### src/rtl/fifo_wr_arbiter.sv
// -----------------------------------------------------------------------------
// fifo_wr_arbiter
//   Round-robin arbiter sharing one synchronous FIFO write port among NREQ
//   producers. The grant is combinational: the granted word is written into
//   the FIFO on the same clock edge at which gnt is high. A burst quota lets
//   the current owner take up to BURST consecutive words before the
//   round-robin pointer moves on, so short packets stay contiguous.
//
// Ports
//   clk         clock, all state on the rising edge
//   rst         synchronous active-high reset
//   req         per-requester valid
//   req_data    packed words, requester i on [i*WIDTH +: WIDTH]
//   req_en      per-requester enable mask (req[i] ignored when 0)
//   gnt         one-hot or zero grant, word accepted this cycle
//   fifo_full   FIFO cannot accept a write this cycle
//   fifo_write  FIFO write strobe
//   fifo_data   FIFO write data (0 when idle)
//   owner       index of last granted requester (registered)
//   burst_cnt   consecutive grants issued to owner (registered)
// -----------------------------------------------------------------------------

// Per-requester slice: effective request and grant-gated data for the
// AND-OR output mux.
module fifo_wr_arbiter_lane #(
   parameter int WIDTH = 8
) (
   input  logic             req,
   input  logic             en,
   input  logic             gnt,
   input  logic [WIDTH-1:0] data,
   output logic             ereq,
   output logic [WIDTH-1:0] data_m
);

   assign ereq   = req & en;
   assign data_m = gnt ? data : '0;

endmodule

module fifo_wr_arbiter #(
   parameter int NREQ  = 4,
   parameter int WIDTH = 8,
   parameter int BURST = 2
) (
   input  logic                     clk,
   input  logic                     rst,
   input  logic [NREQ-1:0]          req,
   input  logic [NREQ*WIDTH-1:0]    req_data,
   input  logic [NREQ-1:0]          req_en,
   output logic [NREQ-1:0]          gnt,
   input  logic                     fifo_full,
   output logic                     fifo_write,
   output logic [WIDTH-1:0]         fifo_data,
   output logic [$clog2(NREQ)-1:0]  owner,
   output logic [$clog2(BURST):0]   burst_cnt
);

   localparam int OW = $clog2(NREQ);
   localparam int BW = $clog2(BURST) + 1;

   // Result of the grant selection.
   typedef struct packed {
      logic          vld;
      logic [OW-1:0] idx;
   } sel_t;

   logic [NREQ-1:0]            ereq;
   logic [NREQ-1:0][WIDTH-1:0] data_m;

   sel_t          rr_sel;    // round-robin search winner
   sel_t          gnt_sel;   // final selection after quota and stall
   logic          cont;      // owner keeps the port under its burst quota
   logic [OW:0]   srch_idx;

   // ---------------------------------------------------------------------------
   // Lanes
   // ---------------------------------------------------------------------------
   for (genvar i = 0; i < NREQ; i++) begin : g_lane
      fifo_wr_arbiter_lane #(.WIDTH(WIDTH)) u_lane (
         .req    (req[i]),
         .en     (req_en[i]),
         .gnt    (gnt[i]),
         .data   (req_data[i*WIDTH +: WIDTH]),
         .ereq   (ereq[i]),
         .data_m (data_m[i])
      );
   end

   // ---------------------------------------------------------------------------
   // Round-robin search: candidates owner+1 .. owner+NREQ (mod NREQ), so the
   // owner itself is the last candidate. Walking from the far end lets the
   // nearest hit overwrite earlier ones. owner+k never exceeds 2*NREQ-1, so a
   // single conditional subtract implements the wrap.
   // ---------------------------------------------------------------------------
   always_comb begin
      rr_sel   = '0;
      srch_idx = '0;
      for (int k = NREQ; k >= 1; k--) begin
         srch_idx = {1'b0, owner} + (OW+1)'(k);
         if (srch_idx >= (OW+1)'(NREQ))
            srch_idx = srch_idx - (OW+1)'(NREQ);
         if (ereq[srch_idx[OW-1:0]]) begin
            rr_sel.vld = 1'b1;
            rr_sel.idx = srch_idx[OW-1:0];
         end
      end
   end

   // Quota continuation needs a live burst (cnt>=1) with room left. With
   // BURST=1 this is never true, which gives plain round-robin.
   assign cont = ereq[owner] && (burst_cnt != '0) && (burst_cnt < BW'(BURST));

   always_comb begin
      gnt_sel = '0;
      if (!rst && !fifo_full && (ereq != '0)) begin
         gnt_sel.vld = 1'b1;
         gnt_sel.idx = cont ? owner : rr_sel.idx;
      end
   end

   always_comb begin
      gnt = '0;
      for (int i = 0; i < NREQ; i++)
         gnt[i] = gnt_sel.vld && (gnt_sel.idx == OW'(i));
   end

   assign fifo_write = |gnt;

   // AND-OR mux: at most one lane contributes non-zero data.
   always_comb begin
      fifo_data = '0;
      for (int i = 0; i < NREQ; i++)
         fifo_data = fifo_data | data_m[i];
   end

   // ---------------------------------------------------------------------------
   // Owner / burst state. A stall holds everything; an idle cycle clears the
   // burst but keeps owner so the rotation resumes where it left off.
   // ---------------------------------------------------------------------------
   always_ff @(posedge clk) begin
      if (rst) begin
         owner     <= OW'(NREQ-1);
         burst_cnt <= '0;
      end else if (!fifo_full) begin
         if (ereq == '0) begin
            burst_cnt <= '0;
         end else if (cont) begin
            burst_cnt <= burst_cnt + 1'b1;
         end else begin
            // Covers both a new owner and the lone owner restarting its quota.
            owner     <= rr_sel.idx;
            burst_cnt <= BW'(1);
         end
      end
   end

endmodule

### config.mk
export PLATFORM = ihp-sg13g2
export DESIGN_NAME = fifo_wr_arbiter
export DESIGN_NICKNAME = d
export VERILOG_FILES = /design/src/rtl/fifo_wr_arbiter.sv
export SDC_FILE = /design/constraint.sdc
export NUM_CORES = 1
export LEC_CHECK = 0
export ABC_AREA = 1
export BUFFER_PORTS_ARGS = -buffer_cell sg13g2_buf_2
export CELL_PAD_IN_SITES_DETAIL_PLACEMENT = 1
export CELL_PAD_IN_SITES_GLOBAL_PLACEMENT = 2
export CORE_UTILIZATION = 19
export CTS_CLUSTER_DIAMETER = 200
export DETAILED_ROUTE_END_ITERATION = 6
export PLACE_DENSITY_LB_ADDON = 0.1
export SLEW_MARGIN = 20
export SYNTH_ARGS = -nofsm -noshare
export SYNTH_HDL_FRONTEND = slang
export SYNTH_HIERARCHICAL = 1
export SYNTH_SLANG_ARGS = --single-unit
### constraint.sdc
create_clock -name clk -period 2 [get_ports clk]
set_clock_uncertainty 0.15 [all_clocks]
set_input_delay 0.4 -clock clk [delete_from_list [all_inputs] [get_ports clk]]
set_output_delay 0.4 -clock clk [all_outputs]
set_load 0.05 [all_outputs]
Word level (Yosys, flattened, before mapping)
Index checks and enable logic that the tools add are counted.
- register bits: 4
- logic and storage cells: 75
- output and inout port bits: 17
- $add $sub $neg: 9
- magnitude comparators: 10
- multiplexer cells: 26
- reductions and logical operators: 16
- equal/unequal tests: 3
- bitwise operators: 9
- operators by type and width (cell ; count):
    8-bit 2-to-1 mux ; 4
    8-bit OR ; 3
    2-bit 2-to-1 mux ; 11
    2-bit by 3-bit less-than comparator with 1-bit output (second input constant) ; 5
    3-bit greater-or-equal comparator (second input constant) ; 4
    1-bit binary-select mux with 2-bit select ; 5
    1-bit logical AND ; 8
    2-bit by 1-bit subtractor with 2-bit output (second input constant) ; 4
    2-bit by 2-bit adder with 3-bit output (second input constant) ; 2
    1-bit 2-to-1 mux ; 5
    1-bit bitwise AND ; 4
    2-bit == test (second input constant) ; 2
    4-bit zero test ; 1
    4-bit nonzero test ; 1
    4-bit OR reduction ; 1
    2-bit by 1-bit adder with 3-bit output (second input constant) ; 1
    2-bit by 3-bit adder with 3-bit output (second input constant) ; 1
    3-bit 2-to-1 mux ; 1
    2-bit by 1-bit adder with 2-bit output (second input constant) ; 1
    2-bit by 1-bit == test with 1-bit output (second input constant) ; 1
    1-bit zero test ; 2
    2-bit zero test ; 1
    2-bit less-than comparator (second input constant) ; 1
    1-bit NOT ; 2
    other kinds (2) ; 2

Logic depth before layout (Yosys ltp)
Gate-level depths: netlist (run 1).
- depth in word-level cells: 17
- gate-level depth with buffers: 16
- mapped depth without buffers: 16

Hierarchy
Netlist (run 1), hierarchy kept.
- modules (own cells, without submodules) (module ; area each (µm²) ; times used ; cells each ; seq. area each (µm²)):
    fifo_wr_arbiter ; 979.8 ; 1 ; 86 ; 196.0
    fifo_wr_arbiter_lane ; 117.9 ; 4 ; 18 ; 0.0

Worst setup path before layout (run 1)
Ideal clock, no wire load.
- path kind: in2out
- start point: input req_en[3]
- end point: output fifo_data[2]
- path slack: -0.717 ns
- cell stages on the path: 11
- data required time: 1.450 ns
- buffers on the path: 0
- data arrival time: 2.167 ns
- cell sequence: nand2_1 > inv_1 > nor4_1 > nor2_1 > inv_1 > nor2_2 > inv_1 > nor3_1 > nand2_1 > inv_1 > or4_1
- RTL lines (item ; RTL line ; text):
    start, declared ; 50 ; input logic [NREQ-1:0] req_en,
    end, declared ; 54 ; output logic [WIDTH-1:0] fifo_data,

==> qor.yml, run 1 <==
outcome:
  violations: "setup timing"
  status: "finished with violations"
synth:
  ys_seq_area_share_pct: 13.5
  ys_warn_count: 7
  ys_ff_latch: 4
  synth_top_area_share_pct: 25.0
  ys_types: 18
  syn_avg_cell_area_um2: 9.19
  yosysTopAreaCell: "nand2_1"
  netlist_instances: 158
  syn_area_um2: 1450
  yosys-top-cells-area: "nand2_1, inv_1, dfrbpq_1"
placed_design:
  dp_hpwl_mm: 4.43
  place.gp.congestion: 0.520
  dp.cells: 241
  io_buffers: 59
  placed_area_um2: 2250
drt:
  ant_nets: 0
  dr_wl_metal3_mm: 2.08
  drtIter0Drc: 27
  route.detailed.drc: 0
  first_pass_iters: 4
  metal4WireLength_um: 0
  drt_wl_total_mm: 5.16
  num_vias: 1119
  detail_route.vias_per_cell: 4.37
  wire_per_inst_um: 20.2
  wl_metal2_mm: 3.08
global_routing:
  antenna_found_initial: 0
  grt_pass1_vias: 1278
  grt_overflow: 0
  grt_max_degree: 9
  grt_usage_pct: 4.60
  grt_pass1_wl_mm: 7.99
final_layout:
  fillers: 584
  final_cells: 256
  drive_gt1_share_pct: 55.5
  final_cell_area_um2: 2870
  regArea_um2: 198
  antenna_cells: 0
  multi_input_area_um2: 1060
  syn_to_final_growth_pct: 97.5
  finalNetCount: 300
min_path:
  whs_path_depth: 2
  hold_class: "register to register"
cts:
  cts_tree: "done"
  cts_root_buf: "buf_4"
  cts_buffers: 3
  cts_buffer_depth: 2
  clk_pin_slew_ns: 0.03
  insertion_delay_ns: 0.16
  htreeDepth: 1
  cts_hold_buf: 0
  cts_num_sinks: 4
die:
  dieWidth_um: 122
  die-area_um2: 15000
  ios: 60
  core_um2: 7220
  rows: 22
  nWellTaps: 0
  die_h_um: 122
  initial_core_util_pct: 20.1
pwr:
  seqPwrFrac_pct: 21.6
  p_sw_share_pct: 38.0
  combPwrFrac_pct: 63.9
  p_leak_uw: 0.271
  switchingPower_uw: 218
  clock_power_share_pct: 14.5
  p_int_uw: 356
  ir_drop_uv: 1630
  power_density_nw_per_um2: 200
timing:
  max_slew.worst_pin.slew_ns: 0.147
  rsz0062_at_grt: "true"
  fin_ws_ns: -0.165
  timing.fmax_ghz: 0.462
  relSlewSlack_pct: 94.1
  final.period_utilization_pct: 108
  fanout_violations: 0
  setup_viol: 9
  finalHoldViolCount: 0
  slew_viol_final: 0
  fin_crit_ns: 2.17
worst_setup_path:
  r2r_cells: 12
  startpoint_type: "primary input"
  critical_path_class: "primary input to output port"
  critPathCaptureType: "output port"
  path_max_fanout: 7
  worstPathRequired_ns: 1.45
  worstPathArrival_ns: 1.62
run:
  drv_cap: 0
## per-stage QoR
step | utilization, % | hold slack [ns] | TNS, ns | setup WS (ns) | total power [µW]
2_1_floorplan | - | 0.286 | -2.13 | -0.277 | 309
3_3_place_gp | 31.1 | 0.174 | -1.22 | -0.169 | 404
3_5_place_dp | 31.1 | 0.176 | -1.70 | -0.219 | 410
4_1_cts | 35.5 | 0.185 | -1.31 | -0.170 | 543
5_1_grt | 39.7 | 0.222 | -2.42 | -0.266 | 611
6_report | 39.7 | 0.178 | -1.22 | -0.165 | 575
## routing by layer
layer / vias to the layer above / share of wire [%] / track usage, %
Metal5: - / 0 / 0
Metal4: 0 / 0 / 0
Metal3: 0 / 40 / 6.89
Metal2: 468 / 60 / 12.2
Metal1: 651 / - / -
## final timing paths
check	from	endpoint	slack, ns
setup reg to reg	owner[0]	owner[0]	0.68
hold reg to reg	burst_cnt[0]	burst_cnt[0]	0.18
hold / removal	burst_cnt[0]	burst_cnt[0]	0.18
setup / recovery	req_en[0]	fifo_data[5]	-0.17
## cells in the final DEF (no fill, tap or decap), types with 2 or more instances in the layout
cell	count
buf_2	46
nand2_2	38
inv_1	31
nand2_1	28
buf_1	23
buf_8	17
inv_2	14
nor2_2	10
or4_1	8
buf_4	5
buf_16	5
nor2_1	4
tiehi	4
o21ai_1	3
a21oi_1	3
dfrbpq_1	3
nor2b_1	2
inv_4	2
nor2b_2	2
nand3_1	2
## layout make-up
class                           instances  share of cell area, %
Clock buffer                            4                   1.77
Inverter                               47                   10.2
Multi-Input combinational cell        105                   37.1
Tie cell                                4                   1.01
Timing Repair Buffer                   92                   43.0
Sequential cell                         4                   6.90
## critical path: stages
cell and delay (ns):
buf_2 0.06, nand2_2 0.05, inv_2 0.04, nand2_1 0.06
nand2_2 0.05, nand2_2 0.05, nand2_2 0.06, buf_1 0.08
nor2_2 0.03, nand2_2 0.04, nand2_2 0.09, nor2b_2 0.12
buf_8 0.09, nand2_2 0.03, inv_2 0.02, or4_1 0.23
buf_8 0.10
## sequential cells by signal (all words and copies together), names as in the netlist
name and count:
owner 2, burst_cnt 2
## kinds of logic (layout without fill, tap and decap cells)
| kind of cell | count (synthesis) | after routing | synth area share (%) |
|---|---|---|---|
| AND/OR/NAND/NOR | 97 | 97 | 59.5 |
| buffers and inverters | 48 | 143 | 20.8 |
| AO/OA/AOI/OAI | 6 | 6 | 3.75 |
| flip-flops | 4 | 4 | 13.5 |
| XOR/XNOR | 2 | 2 | 2.00 |
| other | 1 | 4 | 0.500 |
## what timing repair did
action / CTS / global route
resized for setup: 41 / 31
pin swaps: 17 / 17
gates cloned: 0 / 0
setup endpoints to repair: 11 / 12
endpoints found under the hold margin: 0 / 0
setup buffers: 3 / 9
## cells in the mapped netlist
library cell and number:
a21oi_1 3, buf_16 1, dfrbpq_1 4, inv_1 47, nand2_1 50, nand2_2 16
nand3_1 2, nor2_1 8, nor2_2 6, nor2b_1 3, nor2b_2 1, nor3_1 2
nor4_1 1, o21ai_1 3, or4_1 8, tiehi 1, xnor2_1 1, xor2_1 1
## power by group through the flow
stage | Sequential (µW) | Combinational (µW) | Clock [µW]
floorplan | 136 | 173 | 0
global placement | 125 | 279 | 0
detailed placement | 125 | 285 | 0
CTS | 124 | 334 | 84.8
global route | 125 | 396 | 90.0
finish | 124 | 367 | 83.4
(Power assumes the default switching activity.)
==> inputs of run 2 (changes only) <==
- PLACE_DENSITY: default -> 0.84
- PLACE_DENSITY_LB_ADDON: 0.1 -> default
==> run 2 against run 1 <==
The run still ends with setup timing unresolved. Sequential power barely moved. Non-clock buffer count fell by 3. First-iteration DRC count rose by 93%. Total power rose by 1.8%. Combinational power rose by 2%. Clock power rose by 1%. Global-route usage fell by 0.12 points. Critical path depth rose by 1. Die area did not move. Worst hold slack got worse by 0.012 ns. Largest power group unchanged.
==> qor.yml, run 2 (synthesis gave the netlist of run 1 again) <==
die:
  core_um2: 7220  # unchanged
  die-area_um2: 15000  # unchanged
  nWellTaps: 0  # unchanged
  ios: 60  # unchanged
  rows: 22  # unchanged
  die_h_um: 122  # unchanged
  initial_core_util_pct: 20.1  # unchanged
  dieWidth_um: 122  # unchanged
cts:
  cts_num_sinks: 4  # unchanged
  insertion_delay_ns: 0.16  # about the same
  htreeDepth: 1  # unchanged
  clk_pin_slew_ns: 0.03  # about the same
  cts_tree: "done"  # unchanged
  cts_root_buf: "buf_4"  # unchanged
  cts_hold_buf: 0  # unchanged
  cts_buffer_depth: 2  # unchanged
  cts_buffers: 3  # unchanged
final_layout:
  syn_to_final_growth_pct: 98.1  # was 97.5%
  mostFrequentLayoutCells: "buf_2, nand2_2, inv_1"  # unchanged
  antenna_cells: 0  # unchanged
  final_cells: 253  # was 256
  finalNetCount: 297  # was 300
  multi_input_area_um2: 1060  # about the same
  finish.utilization_pct: 39.8  # was 39.7%
  mostFrequentLayoutCell: "buf_2"  # unchanged
  regArea_um2: 200  # was 198 µm²
  largestRegisters: "burst_cnt x2, owner x2"  # unchanged
  drive_gt1_share_pct: 57.7  # was 55.5%
  final_cell_area_um2: 2880  # was 2870 µm²
  fillers: 578  # was 584
timing:
  fin_crit_ns: 2.17  # about the same
  relSlewSlack_pct: 94.7  # was 94.1%
  rsz0062_at_grt: "true"  # unchanged
  slew_viol_final: 0  # unchanged
  fanout_violations: 0  # unchanged
  max_slew.worst_pin.slew_ns: 0.132  # was 0.147 ns
  setup_viol: 10  # was 9
  timing.fmax_ghz: 0.460  # was 0.462 GHz
  fin_ws_ns: -0.173  # was -0.165 ns
  final.period_utilization_pct: 109  # was 108%
  finalHoldViolCount: 0  # unchanged
global_routing:
  antenna_found_initial: 0  # unchanged
  grt_pass1_vias: 1224  # was 1,278
  grt_overflow: 0  # unchanged
  grt_max_degree: 9  # unchanged
  grt_pass1_wl_mm: 7.65  # was 7.99 mm
  grt_usage_pct: 4.48  # was 4.60%
pwr:
  p_leak_uw: 0.272  # was 0.271 µW
  power_density_nw_per_um2: 203  # was 200 nW/µm²
  ir_drop_uv: 2200  # was 1630 µV
outcome:
  violations: "setup timing"  # unchanged
  status: "finished with violations"  # unchanged
run:
  drv_cap: 0  # unchanged
worst_setup_path:
  crit_path_cell_trace: "buf_2 > nand2_2 > inv_2 > nand2_1 > nand2_2 > nand2_1 > nand2_2 > nor2b_2 > nand2_2 > nand2_2 > nand2_2 > nand2_2 > nor2b_2 > buf_8 > nand2_2 > inv_2 > or4_1 > buf_8"  # was buf_2 > nand2_2 > inv_2 > nand2_1 > nand2_2 > nand2_2 > nand2_2 > buf_1 > nor2_2 > nand2_2 > nand2_2 > nor2b_2 > buf_8 > nand2_2 > inv_2 > or4_1 > buf_8
  path_common_cell: "nand2_2"  # unchanged
  rrSetupSlack_ns: 0.72  # was 0.68 ns
  critPathCaptureType: "output port"  # unchanged
  critical_path_class: "primary input to output port"  # unchanged
  worstPathArrival_ns: 1.62  # about the same
  path_max_fanout: 6  # was 7
  startpoint_type: "primary input"  # unchanged
  worstPathRequired_ns: 1.45  # about the same
  cpPeakStageDelay_ns: 0.22  # was 0.23 ns
  critPathLaunch: "req_en[2]"  # was req_en[0]
  timing.rr.start: "owner[0]"  # unchanged
  crit_slowest_cell: "or4_1"  # unchanged
drt:
  detail_route.vias_per_cell: 4.36  # was 4.37
  metal4WireLength_um: 10  # was 0 µm
  drtIter0Drc: 52  # was 27
  wl_metal2_mm: 3.03  # was 3.08 mm
  wire_per_inst_um: 20.3  # was 20.2 µm
  first_pass_iters: 4  # unchanged
  dr_wl_metal3_mm: 2.09  # was 2.08 mm
  route.detailed.drc: 0  # unchanged
  drt_wl_total_mm: 5.13  # was 5.16 mm
  ant_nets: 0  # unchanged
  num_vias: 1104  # was 1,119
placed_design:
  io_buffers: 59  # unchanged
  place.gp.congestion: 0.554  # was 0.520
  dp_hpwl_mm: 3.91  # was 4.43 mm
  dp.cells: 239  # was 241
  preCtsSetupSlack_ns: -0.198  # was -0.219 ns
  placed_area_um2: 2240  # was 2250 µm²
min_path:
  hold_class: "register to register"  # unchanged
  hold_start: "burst_cnt[0]"  # unchanged
run 2: power by group:
part	total, µW	internal [µW]	switching, µW
clock network	84.6	60.1	24.3
logic	373	186	188
registers	127	116	10.6
run 2: what timing repair did:
action                                  CTS  global route
pin swaps                                14            19
endpoints found under the hold margin     0             0
setup buffers                             7             3
endpoints found under the setup margin   11            12
gates resized for setup                  43            35
run 2: through the flow:
stage	total power, µW	TNS (ns)	hold slack (ns)
global route	620	-2.38	0.201
global placement	401	-1.34	0.168
detailed placement	403	-1.61	0.163
finish	585	-1.30	0.166
CTS	545	-1.15	0.172
floorplan	309	-2.13	0.286
run 2: final timing paths:
check / end / cells after the start
setup / recovery: fifo_data[5] / 18
hold / removal: burst_cnt[0] / 2
setup reg to reg: owner[1] / 11
hold reg to reg: burst_cnt[0] / 2
run 2: critical path: cells and delay by family:
| family | cells | cell delay, ns |
|---|---|---|
| simple gates | 13 | 0.90 |
| buf+inv | 5 | 0.31 |
run 2: cell type report:
class	count	share of cell area, %
Clock buffer	4	1.77
Inverter	47	10.5
Multi-Input combinational cell	105	36.8
Sequential cell	4	6.94
Tie cell	4	1.01
Timing Repair Buffer	89	42.9
run 2: per-layer routing:
| metal | vias up | track usage, % | part of all wire [%] |
|---|---|---|---|
| Metal1 | 644 | - | - |
| Metal2 | 458 | 11.7 | 59 |
| Metal3 | 2 | 6.82 | 41 |
| Metal4 | 0 | 0 | 0.19 |
| Metal5 | - | 0 | 0 |
==> inputs of run 3 (changes only) <==
- CORE_UTILIZATION: 19 -> 20
- CTS_BUF_LIST: default -> sg13g2_buf_4 sg13g2_buf_8
- GPL_ROUTABILITY_DRIVEN: default -> 0
- PLACE_DENSITY: 0.84 -> 0.88
- RECOVER_POWER: default -> 25
==> run 3 against run 2 <==
The flow still finishes with violations (setup timing). Global-route usage is 0.89 points higher. Design area is 3.3% higher. Utilization is 2.5 points higher. Critical endpoint is now fifo_data[7]. Largest power group unchanged.
==> qor.yml, run 3 (synthesis gave the netlist of run 1 again) <==
final_layout:
  syn_to_final_growth_pct: 105  # was 98.1%
  mostFrequentLayoutCell: "buf_2"  # unchanged
  mostFrequentLayoutCells: "buf_2, nand2_2, buf_1"  # was buf_2, nand2_2, inv_1
  final_cells: 269  # was 253
  finish.utilization_pct: 42.3  # was 39.8%
  finalNetCount: 313  # was 297
  antenna_cells: 0  # unchanged
  fillers: 561  # was 578
  largestRegisters: "burst_cnt x2, owner x2"  # unchanged
  drive_gt1_share_pct: 55.0  # was 57.7%
  final_cell_area_um2: 2970  # was 2880 µm²
worst_setup_path:
  worstPathRequired_ns: 1.45  # about the same
  critical_path_class: "primary input to output port"  # unchanged
  startpoint_type: "primary input"  # unchanged
  cpPeakStageDelay_ns: 0.23  # was 0.22 ns
  worstPathArrival_ns: 1.67  # was 1.62 ns
  crit_buf_inv: 6  # was 5
  timing.rr.start: "owner[0]"  # unchanged
  r2r-end: "burst_cnt[1]"  # was owner[1]
  path_max_fanout: 8  # was 6
  rrSetupSlack_ns: 0.11  # was 0.72 ns
  crit_path_cell_trace: "buf_2 > nand2_2 > inv_4 > nand2_2 > nand2_2 > nand2_2 > nand2_2 > buf_2 > nor2b_2 > nand2_2 > nand2_2 > nand2_2 > nand2_2 > nor2b_2 > buf_8 > nand2_2 > inv_2 > or4_1 > buf_8"  # was buf_2 > nand2_2 > inv_2 > nand2_1 > nand2_2 > nand2_1 > nand2_2 > nor2b_2 > nand2_2 > nand2_2 > nand2_2 > nand2_2 > nor2b_2 > buf_8 > nand2_2 > inv_2 > or4_1 > buf_8
  critPathTopFamily: "simple AND/OR/NAND/NOR gates"  # unchanged
  crit_slowest_cell: "or4_1"  # unchanged
  critPathCaptureType: "output port"  # unchanged
  path_common_cell: "nand2_2"  # unchanged
  critPathLaunch: "req_en[2]"  # unchanged
  r2r_cells: 21  # was 11
global_routing:
  grt_usage_pct: 5.37  # was 4.48%
  grt_max_degree: 9  # unchanged
  grt_pass1_wl_mm: 8.52  # was 7.65 mm
  antenna_found_initial: 0  # unchanged
  grt_pass1_vias: 1348  # was 1,224
  grt_overflow: 0  # unchanged
timing:
  relSlewSlack_pct: 91.3  # was 94.7%
  fin_ws_ns: -0.222  # was -0.173 ns
  max_slew.worst_pin.slew_ns: 0.217  # was 0.132 ns
  finalHoldViolCount: 0  # unchanged
  timing.fmax_ghz: 0.450  # was 0.460 GHz
  final.period_utilization_pct: 111  # was 109%
  fanout_violations: 0  # unchanged
  setup_viol: 11  # was 10
  fin_crit_ns: 2.22  # was 2.17 ns
  slew_viol_final: 0  # unchanged
  rsz0062_at_grt: "true"  # unchanged
drt:
  num_vias: 1192  # was 1,104
  wire_per_inst_um: 21.0  # was 20.3 µm
  ant_nets: 0  # unchanged
  route.detailed.drc: 0  # unchanged
  first_pass_iters: 4  # unchanged
  detail_route.vias_per_cell: 4.43  # was 4.36
  drt_wl_total_mm: 5.65  # was 5.13 mm
  drtIter0Drc: 48  # was 52
cts:
  cts_num_sinks: 4  # unchanged
  cts_tree: "done"  # unchanged
  clk_pin_slew_ns: 0.03  # about the same
  cts_buffers: 3  # unchanged
  htreeDepth: 1  # unchanged
  insertion_delay_ns: 0.16  # about the same
  cts_buffer_depth: 2  # unchanged
  cts_root_buf: "buf_4"  # unchanged
min_path:
  hold_class: "register to register"  # unchanged
  whs_path_depth: 2  # unchanged
  hold_start: "burst_cnt[0]"  # unchanged
  holdPathEnd: "burst_cnt[0]"  # unchanged
placed_design:
  dp_hpwl_mm: 3.98  # was 3.91 mm
  dp.cells: 240  # was 239
  preCtsSetupSlack_ns: -0.199  # was -0.198 ns
  io_buffers: 59  # unchanged
  placed_area_um2: 2250  # was 2240 µm²
pwr:
  power_density_nw_per_um2: 199  # was 203 nW/µm²
  p_leak_uw: 0.252  # was 0.272 µW
  ir_drop_uv: 1270  # was 2200 µV
run:
  drv_cap: 0  # unchanged
die:
  nWellTaps: 0  # unchanged
  dieWidth_um: 120  # was 122 µm
  ios: 60  # unchanged
  core_um2: 7030  # was 7220 µm²
  initial_core_util_pct: 20.7  # was 20.1%
  rows: 22  # unchanged
  die-area_um2: 14400  # was 15,000 µm²
  die_h_um: 120  # was 122 µm
outcome:
  status: "finished with violations"  # unchanged
  violations: "setup timing"  # unchanged
[run 3: metrics by stage]
| step | total power, µW | hold WS, ns | TNS (ns) |
|---|---|---|---|
| 2_1_floorplan | 309 | 0.286 | -2.13 |
| 3_3_place_gp | 402 | 0.166 | -1.27 |
| 3_5_place_dp | 405 | 0.171 | -1.53 |
| 4_1_cts | 552 | 0.181 | -1.35 |
| 5_1_grt | 633 | 0.226 | -3.00 |
| 6_report | 591 | 0.179 | -1.85 |
[run 3: worst max path at each step]
stage,endpoint,slack (ns),cells after the start
floorplan,fifo_data[0],-0.28,11
global placement,fifo_data[2],-0.16,19
detailed placement,fifo_data[7],-0.20,18
CTS,fifo_data[6],-0.14,18
global route,fifo_data[0],-0.33,19
finish,fifo_data[7],-0.22,19
[run 3: final cells by class]
type | count | area (µm²) | area share [%]
clock buffer | 3 | 43.5 | 1.47
multi-input combinational | 105 | 1080 | 36.3
clock inverter | 1 | 5.44 | 0.183
inverter | 47 | 294 | 9.90
timing repair buffer | 105 | 1320 | 44.5
sequential | 4 | 200 | 6.72
tie | 4 | 29.0 | 0.977
[run 3: timing repair]
item / CTS / global route
hold buffers: 0 / 0
resized for setup: 41 / 36
endpoints found under the setup margin: 11 / 14
pin swaps: 21 / 19
setup buffers: 24 / 8
[run 3: worst register-to-register path: stages (launching register included)]
cell and delay [ns]:
dfrbpq_2 0.23, buf_2 0.12, nand2_2 0.05, nand2_2 0.06, nand2_2 0.06, nand2_2 0.05
buf_1 0.09, buf_8 0.07, buf_1 0.06, buf_1 0.06, buf_1 0.08, buf_1 0.07
buf_1 0.07, buf_1 0.06, buf_1 0.06, buf_1 0.07, buf_1 0.07, buf_1 0.06
buf_1 0.06, buf_1 0.08, nor2_1 0.04, nor2b_1 0.05
[run 3: layer usage]
metal,global-route usage (%),wire [µm],vias to the layer above
Metal3,7.93,2220,6
Metal1,-,-,678
Metal2,14.3,3410,508
Metal5,0,0,-
Metal4,0,21,0
[run 3: power breakdown]
group	switching, µW	total, µW	internal [µW]
Combinational	195	382	187
Sequential	9.16	125	116
Clock	27.8	84.1	56.1
